==> src/rtl/uart_rx.sv <==
// UART receiver: 2-FF synchronised serial input, 16x-style oversampled
// mid-bit sampling, optional parity, one stop bit, break detection.
module uart_rx #(
  parameter int unsigned DATA_BITS  = 8,
  parameter int unsigned OVERSAMPLE = 16,
  parameter int unsigned PARITY_EN  = 0,
  parameter int unsigned PARITY_ODD = 0
) (
  input  logic                 clk,
  input  logic                 arst_n,
  input  logic                 rx_clk_en,
  input  logic                 rx,
  output logic [DATA_BITS-1:0] data_out,
  output logic                 data_valid,
  output logic                 parity_err,
  output logic                 frame_err,
  output logic                 busy
);

  localparam int unsigned OSW = $clog2(OVERSAMPLE);
  localparam int unsigned BCW = (DATA_BITS > 1) ? $clog2(DATA_BITS) : 1;
  localparam logic [OSW-1:0] OS_HALF = OSW'(OVERSAMPLE / 2 - 1);
  localparam logic [OSW-1:0] OS_LAST = OSW'(OVERSAMPLE - 1);
  localparam logic [BCW-1:0] BC_LAST = BCW'(DATA_BITS - 1);
  localparam logic           PAR_ODD = 1'(PARITY_ODD);

  typedef enum logic [2:0] {
    IDLE,
    START,
    DATA,
    PARITY,
    STOP,
    BREAK
  } state_t;

  state_t               state;
  logic [1:0]           sync;
  logic                 rx_s;
  logic [OSW-1:0]       os_cnt;
  logic [BCW-1:0]       bit_cnt;
  logic [DATA_BITS-1:0] shreg;
  logic                 par_bit;

  // Synchroniser resets to the idle (high) line level
  always_ff @(posedge clk or negedge arst_n) begin
    if (!arst_n) sync <= 2'b11;
    else         sync <= {sync[0], rx};
  end

  assign rx_s = sync[1];

  // Frame FSM; advances only on oversample ticks, pulses clear every clk
  always_ff @(posedge clk or negedge arst_n) begin
    if (!arst_n) begin
      state      <= IDLE;
      os_cnt     <= '0;
      bit_cnt    <= '0;
      shreg      <= '0;
      par_bit    <= 1'b0;
      data_out   <= '0;
      data_valid <= 1'b0;
      parity_err <= 1'b0;
      frame_err  <= 1'b0;
      busy       <= 1'b0;
    end else begin
      data_valid <= 1'b0;
      parity_err <= 1'b0;
      frame_err  <= 1'b0;
      if (rx_clk_en) begin
        case (state)
          IDLE: begin
            if (!rx_s) begin
              state  <= START;
              os_cnt <= '0;
              busy   <= 1'b1;
            end
          end
          START: begin
            if (os_cnt == OS_HALF) begin
              if (rx_s) begin
                state <= IDLE;
                busy  <= 1'b0;
              end else begin
                os_cnt  <= '0;
                bit_cnt <= '0;
                state   <= DATA;
              end
            end else begin
              os_cnt <= os_cnt + 1'b1;
            end
          end
          DATA: begin
            if (os_cnt == OS_LAST) begin
              shreg   <= {rx_s, shreg[DATA_BITS-1:1]};
              os_cnt  <= '0;
              bit_cnt <= bit_cnt + 1'b1;
              if (bit_cnt == BC_LAST) state <= (PARITY_EN != 0) ? PARITY : STOP;
            end else begin
              os_cnt <= os_cnt + 1'b1;
            end
          end
          PARITY: begin
            if (os_cnt == OS_LAST) begin
              par_bit <= rx_s;
              os_cnt  <= '0;
              state   <= STOP;
            end else begin
              os_cnt <= os_cnt + 1'b1;
            end
          end
          STOP: begin
            if (os_cnt == OS_LAST) begin
              os_cnt <= '0;
              if (rx_s) begin
                data_out   <= shreg;
                data_valid <= 1'b1;
                parity_err <= (PARITY_EN != 0) && (par_bit ^ (^shreg) ^ PAR_ODD);
                state      <= IDLE;
                busy       <= 1'b0;
              end else begin
                frame_err <= 1'b1;
                state     <= BREAK;
              end
            end else begin
              os_cnt <= os_cnt + 1'b1;
            end
          end
          BREAK: begin
            // One frame_err per held-low line; wait for it to return high
            if (rx_s) begin
              state <= IDLE;
              busy  <= 1'b0;
            end
          end
          default: begin
            state <= IDLE;
            busy  <= 1'b0;
          end
        endcase
      end
    end
  end

endmodule

==> config.mk <==
export PLATFORM = asap7
export DESIGN_NAME = uart_rx
export DESIGN_NICKNAME = d
export VERILOG_FILES = /design/src/rtl/uart_rx.sv
export SDC_FILE = /design/constraint.sdc
export NUM_CORES = 1
export LEC_CHECK = 0
export BUFFER_PORTS_ARGS = -buffer_cell BUFx2_ASAP7_75t_R
export CAP_MARGIN = 20
export CORE_MARGIN = 1
export CORE_UTILIZATION = 55
export CORNER = BC
export DETAILED_ROUTE_END_ITERATION = 16
export PLACE_DENSITY_LB_ADDON = 0.1
export SYNTH_ARGS = -nofsm -noshare
export SYNTH_HDL_FRONTEND = slang
export SYNTH_SLANG_ARGS = --single-unit
==> constraint.sdc <==
# times in ps, capacitances in fF
create_clock -name clk -period 420 [get_ports clk]
set_input_delay 63 -clock clk [delete_from_list [all_inputs] [get_ports clk]]
set_output_delay 63 -clock clk [all_outputs]
set_load 5 [all_outputs]
Word-level counts from Yosys, hierarchy flattened. Cells that the tools add are included.

Flip-flop bits (word level): 31. Bits of input ports: 4. Output and inout port bits: 12.

Add/sub/neg operators: 2. Equal/unequal tests: 16. Multiplexer cells: 31. Bitwise operators: 1. Reduce and logical (&&, ||, !) cells: 11.

Operators by type and width (count): $mux 3 (11); $pmux 3 s6 (1); $ne 2x2->1 const B (8); $mux 1 (12); $mux 4 (3); $pmux 4 s3 (1); $reduce_and 5->1 (2); $eq 3x3->1 const B (3); $reduce_and 8->1 (1); $eq 3x2->1 const B (2); $pmux 3 s2 (1); $pmux 1 s5 (1); $add 4x1->4 const B (1); $eq 4x3->1 const B (1); $eq 4x4->1 const B (1); $reduce_and 4->1 (1); $add 3x1->3 const B (1); $eq 3x1->1 const B (1); $logic_not 3->1 (1); $reduce_and 3->1 (1); $reduce_bool 3->1 (1); $reduce_or 3->1 (1); $mux 2 (1); $reduce_and 2->1 (1); other kinds (3) (3).

Longest topological paths before layout. Gate-level depths: netlist (run 1).

Word-level depth: 4. Mapped depth: 8. Gate-level depth less buffers: 5.

Least setup slack after synthesis (run 1). No wires, ideal clock.

Kind: register to register. Start: reg os_cnt[1]. End: reg data_out[7]. Setup time: 14.7 ps. Arrival time: 171.7 ps. Path slack: 233.6 ps. Cell stages (with the launch flop): 8. Period minus slack after synthesis: 186.4 ps. Path through: DFFASRHQNx1 > NOR3x2 > AND3x4 > AND3x2 > BUFx6f > BUFx12f > NAND2x1 > OA21x2.

Longest elaborated chain between the ends: 2.

RTL lines: start, declared (RTL line 39) `logic [OSW-1:0] os_cnt;`; start signal, assigned (RTL line 89) `os_cnt <= os_cnt + 1'b1;`; start signal, assigned (RTL line 99) `os_cnt <= os_cnt + 1'b1;`; start signal, assigned (RTL line 108) `os_cnt <= os_cnt + 1'b1;`; $eq 4x4->1 (RTL line 112) `if (os_cnt == OS_LAST) begin`; $reduce_and 4->1 (no line); end signal, assigned (RTL line 115) `data_out <= shreg;`; end, declared (RTL line 13) `output logic [DATA_BITS-1:0] data_out,`.

Every way passes these cells. A chain may end at the register's enable or synchronous reset.

Worst setup path after layout (run 1).
Start: reg state[1]. End: reg shreg[7].

Longest elaborated chain between the ends: 2.

RTL lines: start, declared (RTL line 36) `state_t state;`; start signal, assigned (RTL line 97) `if (bit_cnt == BC_LAST) state <= (PARITY_EN != 0) ? PARITY : STOP;`; $eq 3x2->1 (RTL line 70) `case (state)`; $reduce_and 3->1 (no line); end signal, assigned (RTL line 94) `shreg <= {rx_s, shreg[DATA_BITS-1:1]};`; end, declared (RTL line 41) `logic [DATA_BITS-1:0] shreg;`.

Every way passes these cells.

==> impl_results.html, run 1 <==
<table>
<tr><th>Metric</th><th>Value</th></tr>
<tr><th colspan="2">Clocking</th></tr>
<tr><td>Number of buffers added to fix hold violations after cts</td><td>0</td></tr>
<tr><td>Cells resized by post-CTS repair</td><td>0</td></tr>
<tr><td>Source-to-sink clock delay at the later pin of the worst-skew pair</td><td>around 37 ps</td></tr>
<tr><td>H-Tree Level Count</td><td>2</td></tr>
<tr><td>Number of buffers on the longest clock path</td><td>2</td></tr>
<tr><td>Clock Tree Root</td><td>BUFx2_ASAP7_75t_R</td></tr>
<tr><td>Num Clock Sinks</td><td>31</td></tr>
<tr><td>TritonCTS buffer count</td><td>5</td></tr>
<tr><td>Setup Buffers After CTS</td><td>0</td></tr>
<tr><td>CTS tree</td><td>built</td></tr>
<tr><td>Clock transition at the register clock pins on the worst setup and hold paths after CTS</td><td>22 ps</td></tr>
<tr><th colspan="2">Route</th></tr>
<tr><td>M4 wirelength from detailed routing</td><td>approximately 25 µm</td></tr>
<tr><td>Overall via count from detail_route</td><td>around 1600</td></tr>
<tr><td>Remaining DRCs</td><td>0</td></tr>
<tr><td>Average detailed-routed wire length per instance</td><td>approximately 1.5 µm</td></tr>
<tr><td>M2 WL</td><td>153 µm</td></tr>
<tr><td>M3 wirelength from detailed routing</td><td>roughly 190 µm</td></tr>
<tr><td>Vias per Instance</td><td>6.06</td></tr>
<tr><td>Final antenna-violating net count</td><td>0</td></tr>
<tr><td>Initial DRC count</td><td>23</td></tr>
<tr><td>Routed wire length</td><td>383 µm</td></tr>
<tr><td>Length of the first detailed-routing pass in iterations</td><td>3</td></tr>
<tr><th colspan="2">Logic synthesis</th></tr>
<tr><td>Portion of synthesized cell area occupied by the leading cell type</td><td>around 47%</td></tr>
<tr><td>Number of library cell types mapped by synthesis</td><td>30</td></tr>
<tr><td>Synth Flop Type</td><td>DFFASRHQNx1_ASAP7_75t_R</td></tr>
<tr><td>Area leader, netlist</td><td>DFFASRHQNx1_ASAP7_75t_R</td></tr>
<tr><td>Share of async-settable or async-resettable flops after synthesis</td><td>100%</td></tr>
<tr><td>Post-synth top cells</td><td>31 x DFFASRHQNx1_ASAP7_75t_R, 21 x INVx1_ASAP7_75t_R, 17 x NAND2x1_ASAP7_75t_R, 17 x OA21x2_ASAP7_75t_R, 11 x AND3x1_ASAP7_75t_R</td></tr>
<tr><td>Area of the mapped netlist</td><td>approximately 25 µm²</td></tr>
<tr><td>Share of the yosys chip area belonging to registers</td><td>47.1%</td></tr>
<tr><td>Yosys warnings</td><td>1</td></tr>
<tr><td>Cell types occupying the most area after synthesis</td><td>DFFASRHQNx1_ASAP7_75t_R 47%, OA21x2_ASAP7_75t_R 6.9%, NAND2x1_ASAP7_75t_R 6.0%, AND3x1_ASAP7_75t_R 3.9%, INVx1_ASAP7_75t_R 3.7%</td></tr>
<tr><td>Count of state elements after synthesis</td><td>31</td></tr>
<tr><td>Most used standard cell by instance count after synthesis</td><td>DFFASRHQNx1_ASAP7_75t_R</td></tr>
<tr><td>Count of mapped cells out of synthesis</td><td>between 150 and 200</td></tr>
<tr><td>Average footprint of a synthesized cell</td><td>approximately 0.15 µm²</td></tr>
<tr><th colspan="2">Worst setup path</th></tr>
<tr><td>Crit path top cell by count</td><td>NAND2x1_ASAP7_75t_R</td></tr>
<tr><td>Crit path arrival time</td><td>247 ps</td></tr>
<tr><td>Worst EP required</td><td>roughly 440 ps</td></tr>
<tr><td>Sort of element at the start of the critical path</td><td>register</td></tr>
<tr><td>Endpoint of the lowest-slack register-to-register path</td><td>shreg[7]</td></tr>
<tr><td>Worst Path Buf+Inv</td><td>1</td></tr>
<tr><td>Delay contributed by the slowest stage of the critical path</td><td>between 60 and 70 ps</td></tr>
<tr><td>Worst-path cell chain</td><td>INVx1 &gt; AND3x1 &gt; NAND2x1 &gt; NAND2x1 &gt; OA21x2</td></tr>
<tr><td>Type of the worst setup path</td><td>reg -&gt; reg</td></tr>
<tr><td>Crit. End Element</td><td>register</td></tr>
<tr><td>Kind of cell with the highest combined delay on the critical path</td><td>simple AND/OR/NAND/NOR gates</td></tr>
<tr><td>Biggest fanout along the worst timing path</td><td>12</td></tr>
<tr><td>Reg2reg path depth</td><td>5</td></tr>
<tr><td>Slowest CP cell</td><td>DFFASRHQNx1_ASAP7_75t_R</td></tr>
<tr><td>Setup slack on the worst flop-to-flop path</td><td>just under 200 ps</td></tr>
<tr><td>Launching point of the worst reg2reg path</td><td>state[1]</td></tr>
<tr><th colspan="2">Floorplanning</th></tr>
<tr><td>Overall die width</td><td>slightly below 9 µm</td></tr>
<tr><td>Floorplan die height</td><td>between 8 and 9 µm</td></tr>
<tr><td>Total die area</td><td>roughly 76 µm²</td></tr>
<tr><td>Number of top-level design ports</td><td>16</td></tr>
<tr><td>Area inside the core boundary</td><td>about 43 µm²</td></tr>
<tr><td>Starting density of the core</td><td>a little under three fifths</td></tr>
<tr><td>Row count</td><td>24</td></tr>
<tr><th colspan="2">Timing</th></tr>
<tr><td>Minimum period implied by the final worst setup slack</td><td>between 200 and 250 ps</td></tr>
<tr><td>Hold violation total from the final report</td><td>0</td></tr>
<tr><td>Slew of the pin with the lowest slew margin</td><td>98.2 ps</td></tr>
<tr><td>Highest attainable clock frequency</td><td>4510 MHz</td></tr>
<tr><td>Final Skew</td><td>2.84 ps</td></tr>
<tr><td>Max-slew violation total from the final report</td><td>0</td></tr>
<tr><td>RSZ-0062 raised after global routing</td><td>false</td></tr>
<tr><td>Setup TNS</td><td>0 ps</td></tr>
<tr><td>Slew HR</td><td>between 60% and 70%</td></tr>
<tr><td>Final cycle utilization of the critical path</td><td>~53%</td></tr>
<tr><td>Tightest hold margin</td><td>between 20 and 25 ps</td></tr>
<tr><td>Final setup violating endpoints</td><td>0</td></tr>
<tr><th colspan="2">Power and ir drop</th></tr>
<tr><td>Leakage power of the design</td><td>about 14 nW</td></tr>
<tr><td>Comb power frac</td><td>44.2%</td></tr>
<tr><td>Share of total power consumed by net switching</td><td>between 40% and 50%</td></tr>
<tr><td>Highest ir drop seen on vdd</td><td>approximately 3.4 mV</td></tr>
<tr><td>Int Power</td><td>~0.28 mW</td></tr>
<tr><td>Net Switching</td><td>0.202 mW</td></tr>
<tr><td>Clock share of power</td><td>between 10% and 20%</td></tr>
<tr><td>Portion of total power attributed to sequential cells</td><td>about two fifths</td></tr>
<tr><td>Pwr Density</td><td>approximately 17000 mW/mm²</td></tr>
<tr><th colspan="2">Layout</th></tr>
<tr><td>Area growth from synthesis to layout</td><td>13.8%</td></tr>
<tr><td>Layout Nets</td><td>about 220</td></tr>
<tr><td>Antenna cell count</td><td>0</td></tr>
<tr><td>FILL cells</td><td>239</td></tr>
<tr><td>Post-Route Utilization</td><td>approximately 65%</td></tr>
<tr><td>Post-route insts no fill</td><td>roughly 260</td></tr>
<tr><td>Share of post-route cells with drive strength above 1</td><td>approximately 28%</td></tr>
<tr><th colspan="2">Place</th></tr>
<tr><td>Dpl hpwl</td><td>~290 µm</td></tr>
<tr><td>Number of buffers added on ports</td><td>14</td></tr>
<tr><td>Number of cells after detailed placement</td><td>between 200 and 300</td></tr>
<tr><td>Routability congestion estimate</td><td>around 0.53</td></tr>
<tr><th colspan="2">Status</th></tr>
<tr><td>Outcome</td><td>complete, no violations</td></tr>
<tr><th colspan="2">Worst hold path</th></tr>
<tr><td>Hold path startpoint</td><td>rx</td></tr>
<tr><td>Type of the tightest min-delay check</td><td>in -&gt; reg</td></tr>
<tr><td>Worst-case hold path end point</td><td>sync[0]</td></tr>
<tr><td>Hold-critical path depth</td><td>1</td></tr>
<tr><th colspan="2">Global routing</th></tr>
<tr><td>Vias in the first global route</td><td>1463</td></tr>
<tr><td>Largest net degree at the start of global routing</td><td>32</td></tr>
<tr><td>Global-route wire length before repair</td><td>648 µm</td></tr>
<tr><td>GRT Total Usage</td><td>6.60%</td></tr>
<tr><td>Leftover overflow at the end of global routing</td><td>0</td></tr>
<tr><th colspan="2">Flow run</th></tr>
<tr><td>Max-cap violations</td><td>0</td></tr>
</table>
[power groups by stage]
stage | Combinational (mW) | Clock [mW] | Sequential (mW)
floorplan | 0.228 | 0 | 0.168
global placement | 0.210 | 0 | 0.190
detailed placement | 0.213 | 0 | 0.191
CTS | 0.214 | 0.0837 | 0.188
global route | 0.223 | 0.0871 | 0.191
finish | 0.214 | 0.0824 | 0.188
[metrics by stage]
step                total power [mW]  cell area, µm²  setup slack, ps
floorplan                      0.396            26.3              234
global placement               0.400            27.6              208
detailed placement             0.404            27.6              204
CTS                            0.486            28.4              201
global route                   0.501            28.4              192
finish                         0.485            28.4              198
[flip-flops by register name (all words and copies together), names as in the netlist]
register / cells
frame_err: 1
bit_cnt: 3
os_cnt: 4
state: 3
sync: 2
busy: 1
data_out: 8
data_valid: 1
shreg: 8
[cells in the final DEF, fill, tap and decap left out, types with 2 or more instances in the layout]
master                   Yosys  routed
DFFASRHQNx1_ASAP7_75t_R     31      31
TIEHIx1_ASAP7_75t_R          1      31
INVx1_ASAP7_75t_R           21      21
BUFx2_ASAP7_75t_R            4      19
NAND2x1_ASAP7_75t_R         17      17
OA21x2_ASAP7_75t_R          17      17
AND3x1_ASAP7_75t_R          11      11
AND2x2_ASAP7_75t_R          10      10
AO21x1_ASAP7_75t_R           8       8
OR4x1_ASAP7_75t_R            8       8
AOI21x1_ASAP7_75t_R          7       7
NOR2x1_ASAP7_75t_R           5       5
OA211x2_ASAP7_75t_R          4       4
OR3x1_ASAP7_75t_R            3       3
OAI21x1_ASAP7_75t_R          3       3
NOR3x1_ASAP7_75t_R           2       2
AO32x1_ASAP7_75t_R           2       2
[cell type report]
class | instances | area [µm²] | share of cell area, %
Tap cell | 48 | 1.40 | 4.93
Multi-Input combinational cell | 106 | 11.0 | 38.8
Tie cell | 32 | 1.40 | 4.93
Timing Repair Buffer | 14 | 1.02 | 3.59
Inverter | 22 | 0.977 | 3.44
Clock buffer | 7 | 0.773 | 2.72
Sequential cell | 31 | 11.8 | 41.4
Clock inverter | 1 | 0.0729 | 0.257
[worst reg2reg max path: stages (launching register included)]
cell and delay, ps:
DFFASRHQNx1_ASAP7_75t_R 65, INVx1_ASAP7_75t_R 25, AND3x1_ASAP7_75t_R 44, NAND2x1_ASAP7_75t_R 40, NAND2x1_ASAP7_75t_R 18, OA21x2_ASAP7_75t_R 17
[kinds of logic after synthesis]
kind of cell | after synthesis | share of synthesized area, %
compound gates | 45 | 20.1
buf+inv | 31 | 8.46
flops | 31 | 47.1
other cells | 2 | 0.350
simple gates | 61 | 24.1
[metal layers]
layer  global-route usage [%]  vias up  share of wire (%)
M3                       12.9       55                 50
M4                       2.63       13                6.5
M6                          0        0                  0
M1                          -      622                  -
M7                          0        -                  0
M2                       14.5      892                 40
M5                       2.30        0                2.9
[how the worst max path moves through the flow]
stage | startpoint | cells past startpoint | to
3_3_place_gp | state[1] | 5 | shreg[7]
2_1_floorplan | os_cnt[1] | 7 | data_out[7]
6_report | state[1] | 5 | shreg[7]
3_5_place_dp | state[1] | 5 | shreg[7]
4_1_cts | state[1] | 5 | shreg[7]
5_1_grt | state[1] | 5 | shreg[7]
Note: power is estimated with default switching activity, not from simulation.
==> run 2: changes to the inputs <==
CORE_UTILIZATION = 53   (was 55)
clock period = 190 ps   (was 420 ps; I/O delays follow)
==> run 2 against run 1 <==
- global-route usage increased by 0.37 points
- sequential share of layout area decreased by 2.2 points
- combinational power increased to 2.8 times the previous value
- critical path depth decreased by 1
- cell area increased by 5.6%
- wire length increased by 7.6%
- final cell count increased by 7.7%
- die area increased by 2.9%
- clock skew decreased by 0.13 ps
- core utilization decreased by 0.13 points
- highest routed layer unchanged
==> impl_results.html, run 2 (same netlist as run 1, synthesis figures left out) <==
<table>
<tr><th>Metric</th><th>Value</th></tr>
<tr><th colspan="2">Timing</th></tr>
<tr><td>Final setup violating endpoints</td><td>0 (unchanged)</td></tr>
<tr><td>Highest attainable clock frequency</td><td>5410 MHz (was 4510 MHz)</td></tr>
<tr><td>Tightest hold margin</td><td>5.93 ps (was 22.3 ps)</td></tr>
<tr><td>Slew HR</td><td>68.5% (was 69.3%)</td></tr>
<tr><td>Max-slew violation total from the final report</td><td>0 (unchanged)</td></tr>
<tr><td>Setup TNS</td><td>0 ps (unchanged)</td></tr>
<tr><td>RSZ-0062 raised after global routing</td><td>false (unchanged)</td></tr>
<tr><td>Final cycle utilization of the critical path</td><td>97.4% (was 52.8%)</td></tr>
<tr><td>Hold violation total from the final report</td><td>0 (unchanged)</td></tr>
<tr><td>Final worst setup slack</td><td>5.02 ps (was 198 ps)</td></tr>
<tr><td>Minimum period implied by the final worst setup slack</td><td>185 ps (was 222 ps)</td></tr>
<tr><td>Slew of the pin with the lowest slew margin</td><td>101 ps (was 98.2 ps)</td></tr>
<tr><td>Final Skew</td><td>2.71 ps (was 2.84 ps)</td></tr>
<tr><th colspan="2">Route</th></tr>
<tr><td>Length of the first detailed-routing pass in iterations</td><td>2 (was 3)</td></tr>
<tr><td>Final antenna-violating net count</td><td>0 (unchanged)</td></tr>
<tr><td>Initial DRC count</td><td>5 (was 23)</td></tr>
<tr><td>M3 wirelength from detailed routing</td><td>221 µm (was 192 µm)</td></tr>
<tr><td>Remaining DRCs</td><td>0 (unchanged)</td></tr>
<tr><td>M2 WL</td><td>151 µm (was 153 µm)</td></tr>
<tr><td>Routed wire length</td><td>412 µm (was 383 µm)</td></tr>
<tr><td>M4 wirelength from detailed routing</td><td>28 µm (was 25 µm)</td></tr>
<tr><td>Overall via count from detail_route</td><td>1711 (was 1582)</td></tr>
<tr><td>Average detailed-routed wire length per instance</td><td>1.47 µm (about the same)</td></tr>
<tr><td>Vias per Instance</td><td>6.09 (was 6.06)</td></tr>
<tr><th colspan="2">Flow run</th></tr>
<tr><td>Max-cap violations</td><td>0 (unchanged)</td></tr>
<tr><th colspan="2">Global routing</th></tr>
<tr><td>Global-route wire length before repair</td><td>701 µm (was 648 µm)</td></tr>
<tr><td>Largest net degree at the start of global routing</td><td>32 (unchanged)</td></tr>
<tr><td>GRT Total Usage</td><td>6.97% (was 6.60%)</td></tr>
<tr><td>Vias in the first global route</td><td>1590 (was 1463)</td></tr>
<tr><td>Leftover overflow at the end of global routing</td><td>0 (unchanged)</td></tr>
<tr><th colspan="2">Clocking</th></tr>
<tr><td>Source-to-sink clock delay at the later pin of the worst-skew pair</td><td>37 ps (about the same)</td></tr>
<tr><td>TritonCTS buffer count</td><td>5 (unchanged)</td></tr>
<tr><td>Cells resized by post-CTS repair</td><td>0 (unchanged)</td></tr>
<tr><td>CTS tree</td><td>built (unchanged)</td></tr>
<tr><td>Number of buffers on the longest clock path</td><td>2 (unchanged)</td></tr>
<tr><td>Clock transition at the register clock pins on the worst setup and hold paths after CTS</td><td>22 ps (about the same)</td></tr>
<tr><td>Clock Tree Root</td><td>BUFx2_ASAP7_75t_R (unchanged)</td></tr>
<tr><td>Num Clock Sinks</td><td>31 (unchanged)</td></tr>
<tr><td>H-Tree Level Count</td><td>2 (unchanged)</td></tr>
<tr><th colspan="2">Worst setup path</th></tr>
<tr><td>Type of the worst setup path</td><td>reg -&gt; reg (unchanged)</td></tr>
<tr><td>Kind of cell with the highest combined delay on the critical path</td><td>simple AND/OR/NAND/NOR gates (unchanged)</td></tr>
<tr><td>Delay contributed by the slowest stage of the critical path</td><td>57 ps (was 65 ps)</td></tr>
<tr><td>Sort of element at the start of the critical path</td><td>register (unchanged)</td></tr>
<tr><td>Slowest CP cell</td><td>DFFASRHQNx1_ASAP7_75t_R (unchanged)</td></tr>
<tr><td>Worst Path Buf+Inv</td><td>0 (was 1)</td></tr>
<tr><td>Worst-path cell chain</td><td>NOR3x2 &gt; AND3x4 &gt; AND3x2 &gt; OA21x2 (was INVx1 &gt; AND3x1 &gt; NAND2x1 &gt; NAND2x1 &gt; OA21x2)</td></tr>
<tr><td>Crit. End Element</td><td>register (unchanged)</td></tr>
<tr><td>Crit path arrival time</td><td>210 ps (was 247 ps)</td></tr>
<tr><td>Worst EP required</td><td>215 ps (was 445 ps)</td></tr>
<tr><td>Biggest fanout along the worst timing path</td><td>17 (was 12)</td></tr>
<tr><th colspan="2">Worst hold path</th></tr>
<tr><td>Type of the tightest min-delay check</td><td>in -&gt; async (was in -&gt; reg)</td></tr>
<tr><th colspan="2">Layout</th></tr>
<tr><td>FILL cells</td><td>262 (was 239)</td></tr>
<tr><td>Antenna cell count</td><td>0 (unchanged)</td></tr>
<tr><td>Share of post-route cells with drive strength above 1</td><td>33.3% (was 27.7%)</td></tr>
<tr><td>Largest registers ranked by flip-flop count</td><td>data_out: 8 flops, shreg: 8 flops, os_cnt: 4 flops (unchanged)</td></tr>
<tr><td>Most used cells in the layout excluding fill and tap cells</td><td>31 x DFFASRHQNx1_ASAP7_75t_R, 31 x TIEHIx1_ASAP7_75t_R, 21 x INVx1_ASAP7_75t_R, 21 x BUFx2_ASAP7_75t_R (was 31 x DFFASRHQNx1_ASAP7_75t_R, 31 x TIEHIx1_ASAP7_75t_R, 21 x INVx1_ASAP7_75t_R, 19 x BUFx2_ASAP7_75t_R)</td></tr>
<tr><td>Area growth from synthesis to layout</td><td>20.2% (was 13.8%)</td></tr>
<tr><td>Post-route insts no fill</td><td>281 (was 261)</td></tr>
<tr><td>Area of all placed cells without fillers</td><td>30.0 µm² (was 28.4 µm²)</td></tr>
<tr><td>Post-Route Utilization</td><td>65.4% (was 65.5%)</td></tr>
<tr><td>Layout Nets</td><td>234 (was 216)</td></tr>
<tr><th colspan="2">Power and ir drop</th></tr>
<tr><td>Pwr Density</td><td>38600 mW/mm² (was 17100 mW/mm²)</td></tr>
<tr><td>Leakage power of the design</td><td>15.0 nW (was 13.7 nW)</td></tr>
<tr><td>Total power after layout</td><td>1.16 mW (was 0.485 mW)</td></tr>
<tr><td>Highest ir drop seen on vdd</td><td>6.27 mV (was 3.44 mV)</td></tr>
<tr><th colspan="2">Place</th></tr>
<tr><td>Placed inst area</td><td>28.9 µm² (was 27.6 µm²)</td></tr>
<tr><td>Number of buffers added on ports</td><td>14 (unchanged)</td></tr>
<tr><td>Placement Setup Slack</td><td>4.22 ps (was 204 ps)</td></tr>
<tr><td>Dpl hpwl</td><td>321 µm (was 287 µm)</td></tr>
<tr><td>Routability congestion estimate</td><td>0.498 (was 0.533)</td></tr>
<tr><td>Number of cells after detailed placement</td><td>270 (was 253)</td></tr>
<tr><th colspan="2">Floorplanning</th></tr>
<tr><td>Number of top-level design ports</td><td>16 (unchanged)</td></tr>
<tr><td>Starting density of the core</td><td>54.4% (was 57.6%)</td></tr>
<tr><td>Area inside the core boundary</td><td>45.9 µm² (was 43.4 µm²)</td></tr>
<tr><td>Floorplan die height</td><td>8.86 µm (was 8.74 µm)</td></tr>
<tr><td>Total die area</td><td>78.6 µm² (was 76.4 µm²)</td></tr>
<tr><td>Row count</td><td>25 (was 24)</td></tr>
<tr><td>Overall die width</td><td>8.86 µm (was 8.74 µm)</td></tr>
<tr><th colspan="2">Status</th></tr>
<tr><td>Outcome</td><td>complete, no violations (unchanged)</td></tr>
</table>
-- run 2: layer usage --
metal | vias to the layer above | share of wire [%] | track usage, %
M6 | 0 | 0 | 0
M4 | 11 | 6.8 | 2.48
M5 | 0 | 2.4 | 1.99
M3 | 67 | 54 | 15.2
M1 | 658 | - | -
M7 | - | 0 | 0
M2 | 975 | 37 | 14.1
-- run 2: worst paths after layout --
check	start	end	slack [ps]	cells after the start
worst min-delay path	arst_n	data_out[1]	6	1
worst min register to register	sync[0]	sync[1]	31	1
min in group clk	rx	sync[0]	12	3
max in group asynchronous	arst_n	sync[0]	139	1
worst max-delay path	os_cnt[1]	data_out[6]	5	4
worst max register to register	os_cnt[1]	data_out[6]	5	4
-- run 2: final cells by class --
cell class              instances  area, µm²  area share (%)
clock inverters                 1     0.0729           0.243
clock buffers                   7      0.773            2.57
flip-flops and latches         31       11.8            39.1
tie cells                      32       1.40            4.66
well taps                      50       1.46            4.86
inverters                      22      0.977            3.25
repair buffers                 32       2.57            8.55
multi-input cells             106       11.0            36.7
-- run 2: timing repair --
item                       in CTS  in global routing
setup buffers                   0                  1
setup endpoints to repair       0                 14
hold endpoints to repair        1                  0
hold buffers                    2                  0
-- run 2: worst reg2reg max path: stages (launching register included) --
cell                     delay [ps]
DFFASRHQNx1_ASAP7_75t_R          57
NOR3x2_ASAP7_75t_R               18
AND3x4_ASAP7_75t_R               26
AND3x2_ASAP7_75t_R               44
OA21x2_ASAP7_75t_R               27
-- run 2: power by group --
group / internal (mW) / switching [mW]
sequential: 0.301 / 0.0724
combinational: 0.293 / 0.308
clock: 0.0971 / 0.0867
total: 0.692 / 0.467
==> run 3: changes to the inputs <==
BUFFER_PORTS_ARGS = default   (was -buffer_cell BUFx2_ASAP7_75t_R)
CORE_UTILIZATION = 55   (was 53)
DONT_BUFFER_PORTS = 1   (was default)
HOLD_SLACK_MARGIN = 2.0   (was default)
==> run 3 against run 2 <==
- core utilization increased by 1.6 points
- via count is 3.2% lower
- non-clock buffer count down 11
- global-route usage is 0.12 points lower
- power fell by 2.9%
- critical path type unchanged
- hold slack lost 1.1 ps
- combinational power shrank 3.7%
- die area decreased by 2.8%
- final cell count shrank 4.6%
- clock skew is 0.15 ps higher
- cell area is 3.2% lower
- wire length shrank 2.4%
==> impl_results.html, run 3 (same netlist as run 1, synthesis figures left out) <==
<table>
<tr><th>Metric</th><th>Value</th></tr>
<tr><th colspan="2">Global routing</th></tr>
<tr><td>Vias in the first global route</td><td>1517 (was 1590)</td></tr>
<tr><td>Largest net degree at the start of global routing</td><td>32 (unchanged)</td></tr>
<tr><td>Global-route wire length before repair</td><td>672 µm (was 701 µm)</td></tr>
<tr><td>Leftover overflow at the end of global routing</td><td>0 (unchanged)</td></tr>
<tr><td>GRT Total Usage</td><td>6.86% (was 6.97%)</td></tr>
<tr><th colspan="2">Timing</th></tr>
<tr><td>Tightest hold margin</td><td>4.86 ps (was 5.93 ps)</td></tr>
<tr><td>Slew HR</td><td>69.4% (was 68.5%)</td></tr>
<tr><td>Setup TNS</td><td>0 ps (unchanged)</td></tr>
<tr><td>RSZ-0062 raised after global routing</td><td>false (unchanged)</td></tr>
<tr><td>Max-slew violation total from the final report</td><td>0 (unchanged)</td></tr>
<tr><td>Hold violation total from the final report</td><td>0 (unchanged)</td></tr>
<tr><td>Final Skew</td><td>2.86 ps (was 2.71 ps)</td></tr>
<tr><td>Final setup violating endpoints</td><td>0 (unchanged)</td></tr>
<tr><td>Highest attainable clock frequency</td><td>5460 MHz (was 5410 MHz)</td></tr>
<tr><td>Minimum period implied by the final worst setup slack</td><td>183 ps (was 185 ps)</td></tr>
<tr><td>Final worst setup slack</td><td>6.87 ps (was 5.02 ps)</td></tr>
<tr><td>Slew of the pin with the lowest slew margin</td><td>98.0 ps (was 101 ps)</td></tr>
<tr><td>Final cycle utilization of the critical path</td><td>96.4% (was 97.4%)</td></tr>
<tr><th colspan="2">Clocking</th></tr>
<tr><td>Setup Buffers After CTS</td><td>0 (unchanged)</td></tr>
<tr><td>Number of buffers on the longest clock path</td><td>2 (unchanged)</td></tr>
<tr><td>Source-to-sink clock delay at the later pin of the worst-skew pair</td><td>37 ps (about the same)</td></tr>
<tr><td>Cells resized by post-CTS repair</td><td>0 (unchanged)</td></tr>
<tr><td>Clock transition at the register clock pins on the worst setup and hold paths after CTS</td><td>23 ps (was 22 ps)</td></tr>
<tr><td>CTS tree</td><td>built (unchanged)</td></tr>
<tr><td>Clock Tree Root</td><td>BUFx2_ASAP7_75t_R (unchanged)</td></tr>
<tr><td>H-Tree Level Count</td><td>2 (unchanged)</td></tr>
<tr><td>Num Clock Sinks</td><td>31 (unchanged)</td></tr>
<tr><td>TritonCTS buffer count</td><td>5 (unchanged)</td></tr>
<tr><th colspan="2">Worst setup path</th></tr>
<tr><td>Type of the worst setup path</td><td>reg -&gt; reg (unchanged)</td></tr>
<tr><td>Crit path arrival time</td><td>207 ps (was 210 ps)</td></tr>
<tr><td>Delay contributed by the slowest stage of the critical path</td><td>57 ps (about the same)</td></tr>
<tr><td>Crit. End Element</td><td>register (unchanged)</td></tr>
<tr><td>Biggest fanout along the worst timing path</td><td>17 (unchanged)</td></tr>
<tr><td>Worst-path cell chain</td><td>NOR3x2 &gt; AND3x4 &gt; AND3x2 &gt; OA21x2 (unchanged)</td></tr>
<tr><td>Sort of element at the start of the critical path</td><td>register (unchanged)</td></tr>
<tr><td>Worst EP required</td><td>214 ps (was 215 ps)</td></tr>
<tr><td>Setup slack on the worst flop-to-flop path</td><td>7 ps (was 5 ps)</td></tr>
<tr><td>Slowest CP cell</td><td>DFFASRHQNx1_ASAP7_75t_R (unchanged)</td></tr>
<tr><th colspan="2">Route</th></tr>
<tr><td>Vias per Instance</td><td>6.18 (was 6.09)</td></tr>
<tr><td>Initial DRC count</td><td>37 (was 5)</td></tr>
<tr><td>Final antenna-violating net count</td><td>0 (unchanged)</td></tr>
<tr><td>Remaining DRCs</td><td>0 (unchanged)</td></tr>
<tr><td>Average detailed-routed wire length per instance</td><td>1.50 µm (was 1.47 µm)</td></tr>
<tr><td>Length of the first detailed-routing pass in iterations</td><td>3 (was 2)</td></tr>
<tr><td>Routed wire length</td><td>402 µm (was 412 µm)</td></tr>
<tr><td>Overall via count from detail_route</td><td>1657 (was 1711)</td></tr>
<tr><th colspan="2">Floorplanning</th></tr>
<tr><td>Starting density of the core</td><td>57.6% (was 54.4%)</td></tr>
<tr><td>Area inside the core boundary</td><td>43.4 µm² (was 45.9 µm²)</td></tr>
<tr><td>Overall die width</td><td>8.74 µm (was 8.86 µm)</td></tr>
<tr><td>Number of top-level design ports</td><td>16 (unchanged)</td></tr>
<tr><td>Row count</td><td>24 (was 25)</td></tr>
<tr><td>Floorplan die height</td><td>8.74 µm (was 8.86 µm)</td></tr>
<tr><td>Total die area</td><td>76.4 µm² (was 78.6 µm²)</td></tr>
<tr><th colspan="2">Layout</th></tr>
<tr><td>Antenna cell count</td><td>0 (unchanged)</td></tr>
<tr><td>Area growth from synthesis to layout</td><td>16.4% (was 20.2%)</td></tr>
<tr><td>Most used cells in the layout excluding fill and tap cells</td><td>31 x DFFASRHQNx1_ASAP7_75t_R, 31 x TIEHIx1_ASAP7_75t_R, 21 x INVx1_ASAP7_75t_R, 17 x NAND2x1_ASAP7_75t_R, 17 x OA21x2_ASAP7_75t_R (was 31 x DFFASRHQNx1_ASAP7_75t_R, 31 x TIEHIx1_ASAP7_75t_R, 21 x INVx1_ASAP7_75t_R, 21 x BUFx2_ASAP7_75t_R)</td></tr>
<tr><td>Layout Nets</td><td>223 (was 234)</td></tr>
<tr><td>Share of post-route cells with drive strength above 1</td><td>30.0% (was 33.3%)</td></tr>
<tr><td>Largest registers ranked by flip-flop count</td><td>data_out: 8 flops, shreg: 8 flops, os_cnt: 4 flops (unchanged)</td></tr>
<tr><td>Area of all placed cells without fillers</td><td>29.1 µm² (was 30.0 µm²)</td></tr>
<tr><th colspan="2">Worst hold path</th></tr>
<tr><td>Type of the tightest min-delay check</td><td>in -&gt; async (unchanged)</td></tr>
<tr><th colspan="2">Power and ir drop</th></tr>
<tr><td>Pwr Density</td><td>38700 mW/mm² (was 38600 mW/mm²)</td></tr>
<tr><td>Highest ir drop seen on vdd</td><td>7.58 mV (was 6.27 mV)</td></tr>
<tr><td>Leakage power of the design</td><td>14.2 nW (was 15.0 nW)</td></tr>
<tr><th colspan="2">Place</th></tr>
<tr><td>Number of buffers added on ports</td><td>0 (was 14)</td></tr>
<tr><td>Placement Setup Slack</td><td>12.3 ps (was 4.22 ps)</td></tr>
<tr><td>Routability congestion estimate</td><td>0.503 (was 0.498)</td></tr>
<tr><td>Placed inst area</td><td>27.9 µm² (was 28.9 µm²)</td></tr>
<tr><td>Dpl hpwl</td><td>303 µm (was 321 µm)</td></tr>
<tr><th colspan="2">Status</th></tr>
<tr><td>Outcome</td><td>complete, no violations (unchanged)</td></tr>
<tr><th colspan="2">Flow run</th></tr>
<tr><td>Max-cap violations</td><td>0 (unchanged)</td></tr>
</table>
[run 3: area by class of cell]
cell class / count / area, µm²
tie cells: 32 / 1.40
multi-input cells: 106 / 11.0
flip-flops and latches: 31 / 11.8
clock inverters: 1 / 0.0875
clock buffers: 7 / 0.671
inverters: 22 / 0.977
fillers: 223 / 14.3
repair buffers: 21 / 1.76
well taps: 48 / 1.40
[run 3: power breakdown]
part	internal (mW)	switching, mW
combinational	0.281	0.298
clock	0.0807	0.0866
sequential	0.301	0.0769
[run 3: layer usage]
metal | vias to the layer above | global-route usage, % | wire length [µm]
M7 | - | 0 | 0
M6 | 0 | 0 | 0
M4 | 13 | 2.47 | 36
M1 | 636 | - | -
M3 | 92 | 13.6 | 205
M5 | 0 | 2.41 | 11
M2 | 916 | 15.1 | 148
[run 3: metrics by stage]
stage	util [%]	std cells	total power [mW]
final	67.0	268	1.12
after global routing	67.0	268	1.16
after CTS	66.8	267	1.13
after detailed placement	64.4	255	0.954
after global placement	64.4	255	0.944
after floorplan	-	200	0.876
[run 3: final timing paths]
kind                                to  cells after the start      start
max                        data_out[4]                      4  os_cnt[1]
min                           shreg[5]                      1     arst_n
max reg2reg                data_out[4]                      4  os_cnt[1]
min reg2reg                    sync[1]                      1    sync[0]
max in group asynchronous      sync[1]                      1     arst_n
min in group clk             frame_err                      2  rx_clk_en
[run 3: critical path: cells and delay by family, from the launching register on]
family,cells,cell delay (ps)
AND/OR/NAND/NOR,3,84
flip-flops,1,57
AO/OA/AOI/OAI,1,24
[run 3: what timing repair did]
action | CTS | global route
hold buffers | 4 | 1
endpoints found under the setup margin | 0 | 0
endpoints found under the hold margin | 32 | 1
